==> src/rtl/ctrlbus_arbiter.sv <==
// ctrlbus_arbiter: shares one single-cycle emulator control bus between
// S_COUNT requesters. Each requester issues one read or write over a
// valid/ready request channel and receives one response over a valid/ready
// response channel. Only one transaction is in flight at a time.
// Optional feature macro: CTRLBUS_ARB_RR_EN selects round-robin arbitration;
// when undefined the lowest requesting index always wins.
module ctrlbus_arbiter #(
    parameter int ADDR_WIDTH = 32,
    parameter int DATA_WIDTH = 32,
    parameter int S_COUNT    = 2
) (
    input  logic                           clk,
    input  logic                           resetn,
    input  logic [S_COUNT-1:0]             s_req_valid,
    output logic [S_COUNT-1:0]             s_req_ready,
    input  logic [S_COUNT-1:0]             s_req_write,
    input  logic [S_COUNT*ADDR_WIDTH-1:0]  s_req_addr,
    input  logic [S_COUNT*DATA_WIDTH-1:0]  s_req_wdata,
    output logic [S_COUNT-1:0]             s_resp_valid,
    input  logic [S_COUNT-1:0]             s_resp_ready,
    output logic [DATA_WIDTH-1:0]          s_resp_rdata,
    output logic                           m_ctrl_wen,
    output logic [ADDR_WIDTH-1:0]          m_ctrl_waddr,
    output logic [DATA_WIDTH-1:0]          m_ctrl_wdata,
    output logic                           m_ctrl_ren,
    output logic [ADDR_WIDTH-1:0]          m_ctrl_raddr,
    input  logic [DATA_WIDTH-1:0]          m_ctrl_rdata
);

    localparam int PTR_W = (S_COUNT > 1) ? $clog2(S_COUNT) : 1;

    typedef enum logic [1:0] {
        ST_IDLE  = 2'd0,
        ST_ISSUE = 2'd1,
        ST_RESP  = 2'd2
    } state_t;

    state_t                  r_state;
    state_t                  w_state_nxt;
    logic [PTR_W-1:0]        r_own;
    logic [PTR_W-1:0]        r_ptr;
    logic [PTR_W-1:0]        w_ptr_nxt;
    logic [PTR_W-1:0]        w_win;
    logic                    w_found;
    logic                    w_hit;
    logic [S_COUNT-1:0]      w_req_ready;
    logic [S_COUNT-1:0]      w_own_onehot;
    logic                    w_accept;
    logic                    w_resp_done;
    logic                    w_sel_write;
    logic [ADDR_WIDTH-1:0]   w_sel_addr;
    logic [DATA_WIDTH-1:0]   w_sel_wdata;

    logic                    r_wen;
    logic                    r_ren;
    logic [ADDR_WIDTH-1:0]   r_waddr;
    logic [ADDR_WIDTH-1:0]   r_raddr;
    logic [DATA_WIDTH-1:0]   r_wdata;
    logic [DATA_WIDTH-1:0]   r_resp;
    logic [S_COUNT-1:0]      r_resp_valid;

    // Rotating winner search: indices at or after ptr first, then wrap to 0.
    always_comb begin
        w_found = 1'b0;
        w_win   = {PTR_W{1'b0}};
        w_hit   = 1'b0;
        for (int i = 0; i < S_COUNT; i++) begin
            w_hit   = !w_found && s_req_valid[i] && (PTR_W'(i) >= r_ptr);
            w_win   = w_hit ? PTR_W'(i) : w_win;
            w_found = w_found | w_hit;
        end
        for (int i = 0; i < S_COUNT; i++) begin
            w_hit   = !w_found && s_req_valid[i];
            w_win   = w_hit ? PTR_W'(i) : w_win;
            w_found = w_found | w_hit;
        end
    end

    // Grant decode (IDLE only, never during reset) and winner field mux.
    always_comb begin
        w_req_ready = {S_COUNT{1'b0}};
        w_sel_write = 1'b0;
        w_sel_addr  = {ADDR_WIDTH{1'b0}};
        w_sel_wdata = {DATA_WIDTH{1'b0}};
        for (int i = 0; i < S_COUNT; i++) begin
            w_req_ready[i] = resetn && (r_state == ST_IDLE) && w_found &&
                             (w_win == PTR_W'(i));
            w_sel_write = (w_win == PTR_W'(i)) ? s_req_write[i] : w_sel_write;
            w_sel_addr  = (w_win == PTR_W'(i)) ?
                          s_req_addr[i*ADDR_WIDTH +: ADDR_WIDTH] : w_sel_addr;
            w_sel_wdata = (w_win == PTR_W'(i)) ?
                          s_req_wdata[i*DATA_WIDTH +: DATA_WIDTH] : w_sel_wdata;
        end
    end

    // One-hot of the current owner, used to raise its response valid.
    always_comb begin
        w_own_onehot = {S_COUNT{1'b0}};
        for (int i = 0; i < S_COUNT; i++) begin
            w_own_onehot[i] = (r_own == PTR_W'(i));
        end
    end

    assign w_accept    = |w_req_ready;
    assign w_resp_done = (r_state == ST_RESP) && s_resp_ready[r_own];

    // Next-state logic: accept -> one bus cycle -> wait for response consume.
    always_comb begin
        w_state_nxt = r_state;
        case (r_state)
            ST_IDLE: begin
                if (w_accept) begin
                    w_state_nxt = ST_ISSUE;
                end else begin
                    w_state_nxt = ST_IDLE;
                end
            end
            ST_ISSUE: begin
                w_state_nxt = ST_RESP;
            end
            ST_RESP: begin
                if (w_resp_done) begin
                    w_state_nxt = ST_IDLE;
                end else begin
                    w_state_nxt = ST_RESP;
                end
            end
            default: begin
                w_state_nxt = ST_IDLE;
            end
        endcase
    end

    // Priority pointer: advances past the owner on completion in round-robin
    // mode, pinned to 0 in fixed-priority mode.
    always_comb begin
        w_ptr_nxt = r_ptr;
`ifdef CTRLBUS_ARB_RR_EN
        if (w_resp_done) begin
            w_ptr_nxt = (r_own == PTR_W'(S_COUNT - 1)) ? {PTR_W{1'b0}}
                                                      : (r_own + PTR_W'(1));
        end else begin
            w_ptr_nxt = r_ptr;
        end
`else
        w_ptr_nxt = {PTR_W{1'b0}};
`endif
    end

    // State, owner and pointer registers.
    always_ff @(posedge clk or negedge resetn) begin
        if (!resetn) begin
            r_state <= ST_IDLE;
            r_ptr   <= {PTR_W{1'b0}};
            r_own   <= {PTR_W{1'b0}};
        end else begin
            r_state <= w_state_nxt;
            r_ptr   <= w_ptr_nxt;
            if (w_accept) begin
                r_own <= w_win;
            end else begin
                r_own <= r_own;
            end
        end
    end

    // Bus-side registers: strobes live only in ISSUE; addresses/data hold.
    always_ff @(posedge clk or negedge resetn) begin
        if (!resetn) begin
            r_wen   <= 1'b0;
            r_ren   <= 1'b0;
            r_waddr <= {ADDR_WIDTH{1'b0}};
            r_raddr <= {ADDR_WIDTH{1'b0}};
            r_wdata <= {DATA_WIDTH{1'b0}};
        end else begin
            r_wen <= w_accept && w_sel_write;
            r_ren <= w_accept && !w_sel_write;
            if (w_accept && w_sel_write) begin
                r_waddr <= w_sel_addr;
                r_wdata <= w_sel_wdata;
            end else begin
                r_waddr <= r_waddr;
                r_wdata <= r_wdata;
            end
            if (w_accept && !w_sel_write) begin
                r_raddr <= w_sel_addr;
            end else begin
                r_raddr <= r_raddr;
            end
        end
    end

    // Response registers: read data captured at the end of the bus cycle.
    always_ff @(posedge clk or negedge resetn) begin
        if (!resetn) begin
            r_resp       <= {DATA_WIDTH{1'b0}};
            r_resp_valid <= {S_COUNT{1'b0}};
        end else begin
            if (r_state == ST_ISSUE) begin
                r_resp       <= r_ren ? m_ctrl_rdata : {DATA_WIDTH{1'b0}};
                r_resp_valid <= w_own_onehot;
            end else if (w_resp_done) begin
                r_resp       <= r_resp;
                r_resp_valid <= {S_COUNT{1'b0}};
            end else begin
                r_resp       <= r_resp;
                r_resp_valid <= r_resp_valid;
            end
        end
    end

    assign s_req_ready  = w_req_ready;
    assign s_resp_valid = r_resp_valid;
    assign s_resp_rdata = r_resp;
    assign m_ctrl_wen   = r_wen;
    assign m_ctrl_ren   = r_ren;
    assign m_ctrl_waddr = r_waddr;
    assign m_ctrl_wdata = r_wdata;
    assign m_ctrl_raddr = r_raddr;

endmodule

==> config.mk <==
export PLATFORM = asap7
export DESIGN_NAME = ctrlbus_arbiter
export DESIGN_NICKNAME = d
export VERILOG_FILES = /design/src/rtl/ctrlbus_arbiter.sv
export SDC_FILE = /design/constraint.sdc
export NUM_CORES = 1
export LEC_CHECK = 0
export ABC_AREA = 1
export BUFFER_PORTS_ARGS = -buffer_cell BUFx4_ASAP7_75t_R
export CORE_MARGIN = 1.2
export CORE_UTILIZATION = 54
export CORNER = TC
export CTS_CLUSTER_SIZE = 24
export DETAILED_ROUTE_END_ITERATION = 10
export MAX_ROUTING_LAYER = M5
export PLACE_DENSITY_LB_ADDON = 0.08
export SLEW_MARGIN = 5
export SYNTH_ARGS = -nofsm -noshare
export SYNTH_HDL_FRONTEND = slang
export SYNTH_SLANG_ARGS = --single-unit
==> constraint.sdc <==
# times in ps, capacitances in fF
create_clock -name clk -period 340 [get_ports clk]
set_clock_uncertainty 20 [all_clocks]
set_input_delay 51 -clock clk [delete_from_list [all_inputs] [get_ports clk]]
set_output_delay 51 -clock clk [all_outputs]
set_load 2 [all_outputs]
==> results.cfg, run 1 <==
[worst_hold_path]
min_path_type = primary input to async pin

[setup_path]
critical_path_required_ps = 269
crit_type = register to output port
critPathArrivalTime_ps = 256
cp_cell_sequence = NAND3x2, NOR2x1, BUFx4
ff2ff_path_depth = 6
critPathLaunchType = register
critPathMaxStageDelay_ps = 82
slowest_stage = DFFASRHQNx1
critPathCaptureType = output port
cp_max_fo = 4

[detailed_routing]
drc = 0
wl_m3_mm = 1.55
vias = 10381
post_drt_wl_per_cell_um = 2.06
drt_wl_total_mm = 3.25
firstDrtPassIters = 4
wl_m2_mm = 1.11
first_iter_violations = 204
drtAntennaViolNets = 0
route.m4.wl_um = 389
vias_per_cell = 6.59

[grt]
grt.total_usage_pct = 15.7
grt_first_pass_wirelength_mm = 5.05
overflow = 0
grt_max_degree = 136
grt_pass1_vias = 9643

[floorplan]
die_h_um = 18.0
die_w_um = 18.0
num_rows = 57
design.die.area_um2 = 325
core_area_um2 = 239
pin_count = 302
start_util_pct = 55.2

[synthesis]
synthTopCellsByArea = DFFASRHQNx1, NAND3x1, OAI21x1, NAND2x1, INVx1
ys_ff_latch = 135
yosysTopAreaCell = DFFASRHQNx1
avgSynthCellArea_um2 = 0.142
syn-cell-area_um2 = 132
ys_seq_area_share_pct = 38.7
ys_warn_count = 1
synth_cell_types = 21
synth_top_area_share_pct = 38.7
syn_inst = 930

[finish]
area_growth_pct = 38.3
multi_input_area_um2 = 66.8
regArea_um2 = 51.2
diodes = 0
layout.nets = 1617
nFillCells = 1215
layout-drive-gt1-share_pct = 33.3
design_area_um2 = 183

[cts]
post-cts-setup-buffers = 0
max-clock-path-buffers = 2
tritoncts = built
htreeDepth = 4
clk_latency_ps = 84
cts_sinks = 135
clkTransAtPathRegs_ps = 17
cts-root-buf = BUFx4
cts_hold_buf = 94
cts_resized = 0
cts_made_buffers = 17

[timing]
tightest_slew_ps = 332
fin_crit_ps = 327
rsz0062_at_grt = no
fin_crit_sh_pct = 96.2
relSlewSlack_pct = -3.81
fmax_mhz = 3060
fin_hold_ws_ps = -14.0
hold_viol_final = 13
slew_viol_final = 32
setup_viol = 0
finalSetupTns_ps = 0

[power]
power_density_nw_per_um2 = 14200
switchingPower_mw = 1.04
combPwrFrac_pct = 52.0
switching_share_pct = 40.0
clkPwrFrac_pct = 17.9
ir_drop_uv = 6870
internal-power_mw = 1.56
p_leak_nw = 133
p_seq_share_pct = 30.1

[placed_design]
post_dp_cell_area_um2 = 168
io_buffers = 301
gp_congestion = 0.587
dp.final_hpwl_mm = 2.26

[run]
drv_cap = 0

[status]
violations = negative hold slack, max-slew violations
status = finished with violations
-- registers in the layout, summed over array words and instances (netlist names) --
register      cells
m_ctrl_raddr     32
m_ctrl_ren        1
m_ctrl_waddr     32
m_ctrl_wdata     32
m_ctrl_wen        1
r_own             1
r_state           2
s_resp_rdata     32
s_resp_valid      2
-- synthesized netlist by cell type (all sizes together) --
master     count
NOR2           8
INV          144
BUF           81
OAI21        166
DFFASRHQN    135
AND2           1
AOI21          2
NAND3        161
AND3          33
AO21          35
TIEHI          1
NAND2        163
-- final timing paths --
path                                       from               end  slack [ps]
worst max-delay path                 r_state[0]    s_req_ready[1]          13
worst min-delay path                     resetn   s_resp_valid[1]         -14
worst max register to register       r_state[0]  m_ctrl_raddr[12]          27
worst min register to register  m_ctrl_raddr[4]   m_ctrl_raddr[4]          46
max in group asynchronous                resetn   m_ctrl_wdata[1]         196
min in group clk                s_req_wdata[49]  m_ctrl_wdata[17]           2
-- placed cells by master (no fill, tap or decap), drive strengths merged --
| cell | count |
|---|---|
| INV | 155 |
| DFFASRHQN | 135 |
| OAI21 | 166 |
| AND3 | 33 |
| AO21 | 35 |
| NAND3 | 161 |
| NOR2 | 8 |
| NAND2 | 163 |
| AOI21 | 2 |
| AND2 | 1 |
| BUF | 464 |
| CKINVDC | 4 |
| TIEHI | 135 |
-- power groups by stage --
stage                     sequential (mW)  combinational (mW)  clock [mW]
after global placement              0.791                1.33           0
final                               0.783                1.35       0.466
after detailed placement            0.794                1.34           0
after CTS                           0.784                1.36       0.470
after global routing                0.793                1.42       0.487
after floorplan                     0.787               0.832           0
-- cells by family (layout without fill, tap and decap cells) --
group           after synthesis  after routing  share of synthesized area [%]
simple gates                366            366                           33.4
compound gates              203            203                           17.2
buf+inv                     225            623                           10.7
flops                       135            135                           38.7
other cells                   1            135                         0.0331
-- layer usage --
metal / global-route usage (%) / part of all wire [%] / up-vias
M4: 5.06 / 12 / 185
M2: 27.0 / 34 / 5612
M7: - / 0 / -
M6: - / 0 / 0
M5: 4.03 / 6.1 / 0
M1: - / - / 3874
M3: 23.2 / 48 / 710
-- critical path: cells and delay by family, from the launching register on --
family,cells,cell delay [ps]
AND/OR/NAND/NOR,2,57
buffers and inverters,1,32
flip-flops,1,82
-- layout make-up --
| class | count | share of cell area [%] |
|---|---|---|
| multi-input cells | 569 | 36.5 |
| flip-flops and latches | 135 | 28.0 |
| repair buffers | 447 | 23.7 |
| inverters | 144 | 3.48 |
| tie cells | 135 | 3.23 |
| clock buffers | 17 | 1.84 |
| well taps | 114 | 1.82 |
| clock inverters | 15 | 1.36 |
-- metrics by stage --
step / utilization [%] / total power, mW / cells / worst slack (ps) / hold slack, ps
after floorplan: - / 1.62 / 1064 / 64.9 / 9.84
after global placement: 70.3 / 2.12 / 1426 / 38.7 / 46.2
after detailed placement: 70.3 / 2.13 / 1426 / 33.2 / 46.3
after CTS: 75.6 / 2.62 / 1552 / 10.7 / 0.101
after global routing: 76.4 / 2.70 / 1576 / 0.569 / 0.137
final: 76.4 / 2.60 / 1576 / 12.8 / -14.0
No activity file was read; power rests on OpenSTA's default activity.
==> inputs of run 2 (changes only) <==
--- a/config.mk
+++ b/config.mk
@@ -5,10 +5,9 @@
 export SDC_FILE = /design/constraint.sdc
 export NUM_CORES = 1
 export LEC_CHECK = 0
-export ABC_AREA = 1
 export BUFFER_PORTS_ARGS = -buffer_cell BUFx4_ASAP7_75t_R
 export CORE_MARGIN = 1.2
-export CORE_UTILIZATION = 54
+export CORE_UTILIZATION = 55
 export CORNER = TC
 export CTS_CLUSTER_SIZE = 24
 export DETAILED_ROUTE_END_ITERATION = 10
==> constraint.sdc (replaced) <==
# times in ps, capacitances in fF
create_clock -name clk -period 400 [get_ports clk]
set_clock_uncertainty 20 [all_clocks]
set_input_delay 60 -clock clk [delete_from_list [all_inputs] [get_ports clk]]
set_output_delay 60 -clock clk [all_outputs]
set_load 2 [all_outputs]
==> run 2 against run 1 <==
The flow now finishes without violations. Critical path depth unchanged. Die area down 23%. Core utilization is 4.6 points higher. Flip-flop and latch count stayed put. Setup slack improved by 47 ps. Total power fell by 23%. Final area decreased by 22%. Wire length is 20% lower. Global-route usage grew 0.92 points. Synthesized area shrank 25%. First-iteration DRC count decreased by 5.9%. Largest power group unchanged.
==> results.cfg, run 2 <==
[status]
status = finished, final reports clean

[setup_path]
crit_type = register to output port
regToRegEndpoint = m_ctrl_waddr[10]
cp_cell_sequence = AND3x4, AND2x2, BUFx4
ff2ff_path_depth = 7
critPathArrivalTime_ps = 260
slowest_stage = DFFASRHQNx1
critPathCaptureType = output port
critical_path_required_ps = 320
reg2reg_slack_ps = 76
cp_max_fo = 7
critPathMaxStageDelay_ps = 79
critPathLaunchType = register
r2r-start = r_state[0]

[finish]
layout-drive-gt1-share_pct = 48.8
final_cell_mix = BUFx4, INVx1, DFFASRHQNx1, TIEHIx1, AND3x1
final_common_cell = BUFx4
layout.nets = 1357
area_growth_pct = 43.9
nFillCells = 878
diodes = 0

[placed_design]
dp.final_hpwl_mm = 1.91
gp_congestion = 0.612
pre_cts_ws_ps = 70.2
io_buffers = 301

[grt]
grt_max_degree = 136
overflow = 0
grt_pass1_vias = 8101
grt.total_usage_pct = 16.6
grt_first_pass_wirelength_mm = 4.03

[timing]
fin_crit_sh_pct = 85.0
slew_viol_final = 0
rsz0062_at_grt = no
tightest_slew_ps = 264
finalWorstSetupSlack_ps = 59.9
fin_crit_ps = 340
hold_viol_final = 0
fmax_mhz = 2940
relSlewSlack_pct = 17.5
finalSetupTns_ps = 0
setup_viol = 0

[power]
p_leak_nw = 121
switching_share_pct = 31.5
switchingPower_mw = 0.631
p_seq_share_pct = 34.4
finalPower_mw = 2.00
combPwrFrac_pct = 46.3
internal-power_mw = 1.37
ir_drop_uv = 4160
power_density_nw_per_um2 = 14000
clkPwrFrac_pct = 19.3

[synthesis]
asyncSetResetFlopFracSynth_pct = 100
dominantRegCellSynth = DFFASRHQNx1
synth_most_common_cell = INVx1
ys_ff_latch = 135
avgSynthCellArea_um2 = 0.135
ys_warn_count = 1
synthTopCellsByCount = INVx1, DFFASRHQNx1, AND3x1
ys_seq_area_share_pct = 51.3
synth_cell_types = 21
synthTopCellsByArea = DFFASRHQNx1, OA21x2, AND3x1, AO21x1, OR2x2
yosysTopAreaCell = DFFASRHQNx1
syn-cell-area_um2 = 99.7
syn_inst = 737
synth_top_area_share_pct = 51.3

[floorplan]
die_w_um = 15.9
num_rows = 49
die_h_um = 15.9
core_area_um2 = 177
start_util_pct = 56.3
pin_count = 302
design.die.area_um2 = 252

[detailed_routing]
highest_layer = M5
drt_wl_total_mm = 2.61
vias_per_cell = 6.43
post_drt_wl_per_cell_um = 2.01
drc = 0
firstDrtPassIters = 4
vias = 8364
first_iter_violations = 192
wl_m3_mm = 1.14
drtAntennaViolNets = 0
route.m4.wl_um = 426
wl_m2_um = 838

[cts]
clkTransAtPathRegs_ps = 15
tritoncts = built
cts_sinks = 135
cts_made_buffers = 17
cts-root-buf = BUFx4
clk_latency_ps = 83
cts_resized = 0
max-clock-path-buffers = 2
htreeDepth = 4

[worst_hold_path]
hp-start = s_resp_ready[1]
holdPathEnd = r_state[1]
hold_depth = 4
min_path_type = primary input to register

[run]
drv_cap = 0
==> run 2: critical path, delay by kind of cell (launching register included) <==
| family | cells | cell delay [ps] |
|---|---|---|
| and+or+nand+nor | 2 | 68 |
| buffers and inverters | 1 | 28 |
| DFF | 1 | 79 |
==> run 2: layer usage <==
layer  GRT usage, %  vias up
M7                -        -
M6                -        0
M5             5.97        0
M4             6.50      178
M3             23.1      728
M2             27.8     4350
M1                -     3108
==> run 2: metrics by stage <==
stage | std cells | area, um^2 | hold slack [ps] | utilization (%)
2_1_floorplan | 871 | 106 | 18.8 | -
3_3_place_gp | 1232 | 136 | 49.5 | 76.7
3_5_place_dp | 1232 | 136 | 49.8 | 76.7
4_1_cts | 1299 | 143 | 5.02 | 80.9
5_1_grt | 1300 | 143 | 2.60 | 81.0
6_report | 1300 | 143 | 7.36 | 81.0
==> run 2: cells by family (layout without fill, tap and decap cells) <==
kind of cell	Yosys count	after routing	synth area share (%)
other	1	135	0.0439
buffers and inverters	192	523	10.9
AND/OR/NAND/NOR	205	205	18.1
flip-flops	135	135	51.3
AO/OA/AOI/OAI	204	204	19.6
==> run 2: worst max-delay path by stage <==
stage | end | slack (ps) | start
after floorplan | m_ctrl_raddr[0] | 127 | r_state[0]
final | s_req_ready[0] | 60 | r_state[0]
after global placement | m_ctrl_raddr[18] | 72 | s_req_valid[1]
after global routing | s_req_ready[0] | 51 | r_state[0]
after CTS | s_req_ready[0] | 59 | r_state[0]
after detailed placement | m_ctrl_raddr[17] | 70 | s_req_valid[1]
==> run 2: area by class of cell <==
type                    instances  area, um^2  share of cell area, %
well taps                      98        2.86                   1.99
tie cells                     135        5.90                   4.12
repair buffers                349        34.6                   24.1
flip-flops and latches        135        51.2                   35.7
inverters                     142        6.28                   4.38
clock buffers                  22        4.17                   2.91
multi-input cells             409        37.6                   26.2
clock inverters                10       0.831                  0.579
==> run 2: timing repair <==
action | 4_1_cts | 5_1_grt
hold buffers | 35 | 1
setup buffers | 0 | 0
endpoints found under the hold margin | 36 | 3
==> run 2: power by group through the flow <==
stage / Combinational (mW) / Clock, mW / Sequential, mW
2_1_floorplan: 0.538 / 0 / 0.689
3_3_place_gp: 0.916 / 0 / 0.693
3_5_place_dp: 0.923 / 0 / 0.697
4_1_cts: 0.933 / 0.389 / 0.689
5_1_grt: 0.969 / 0.402 / 0.697
6_report: 0.927 / 0.387 / 0.689
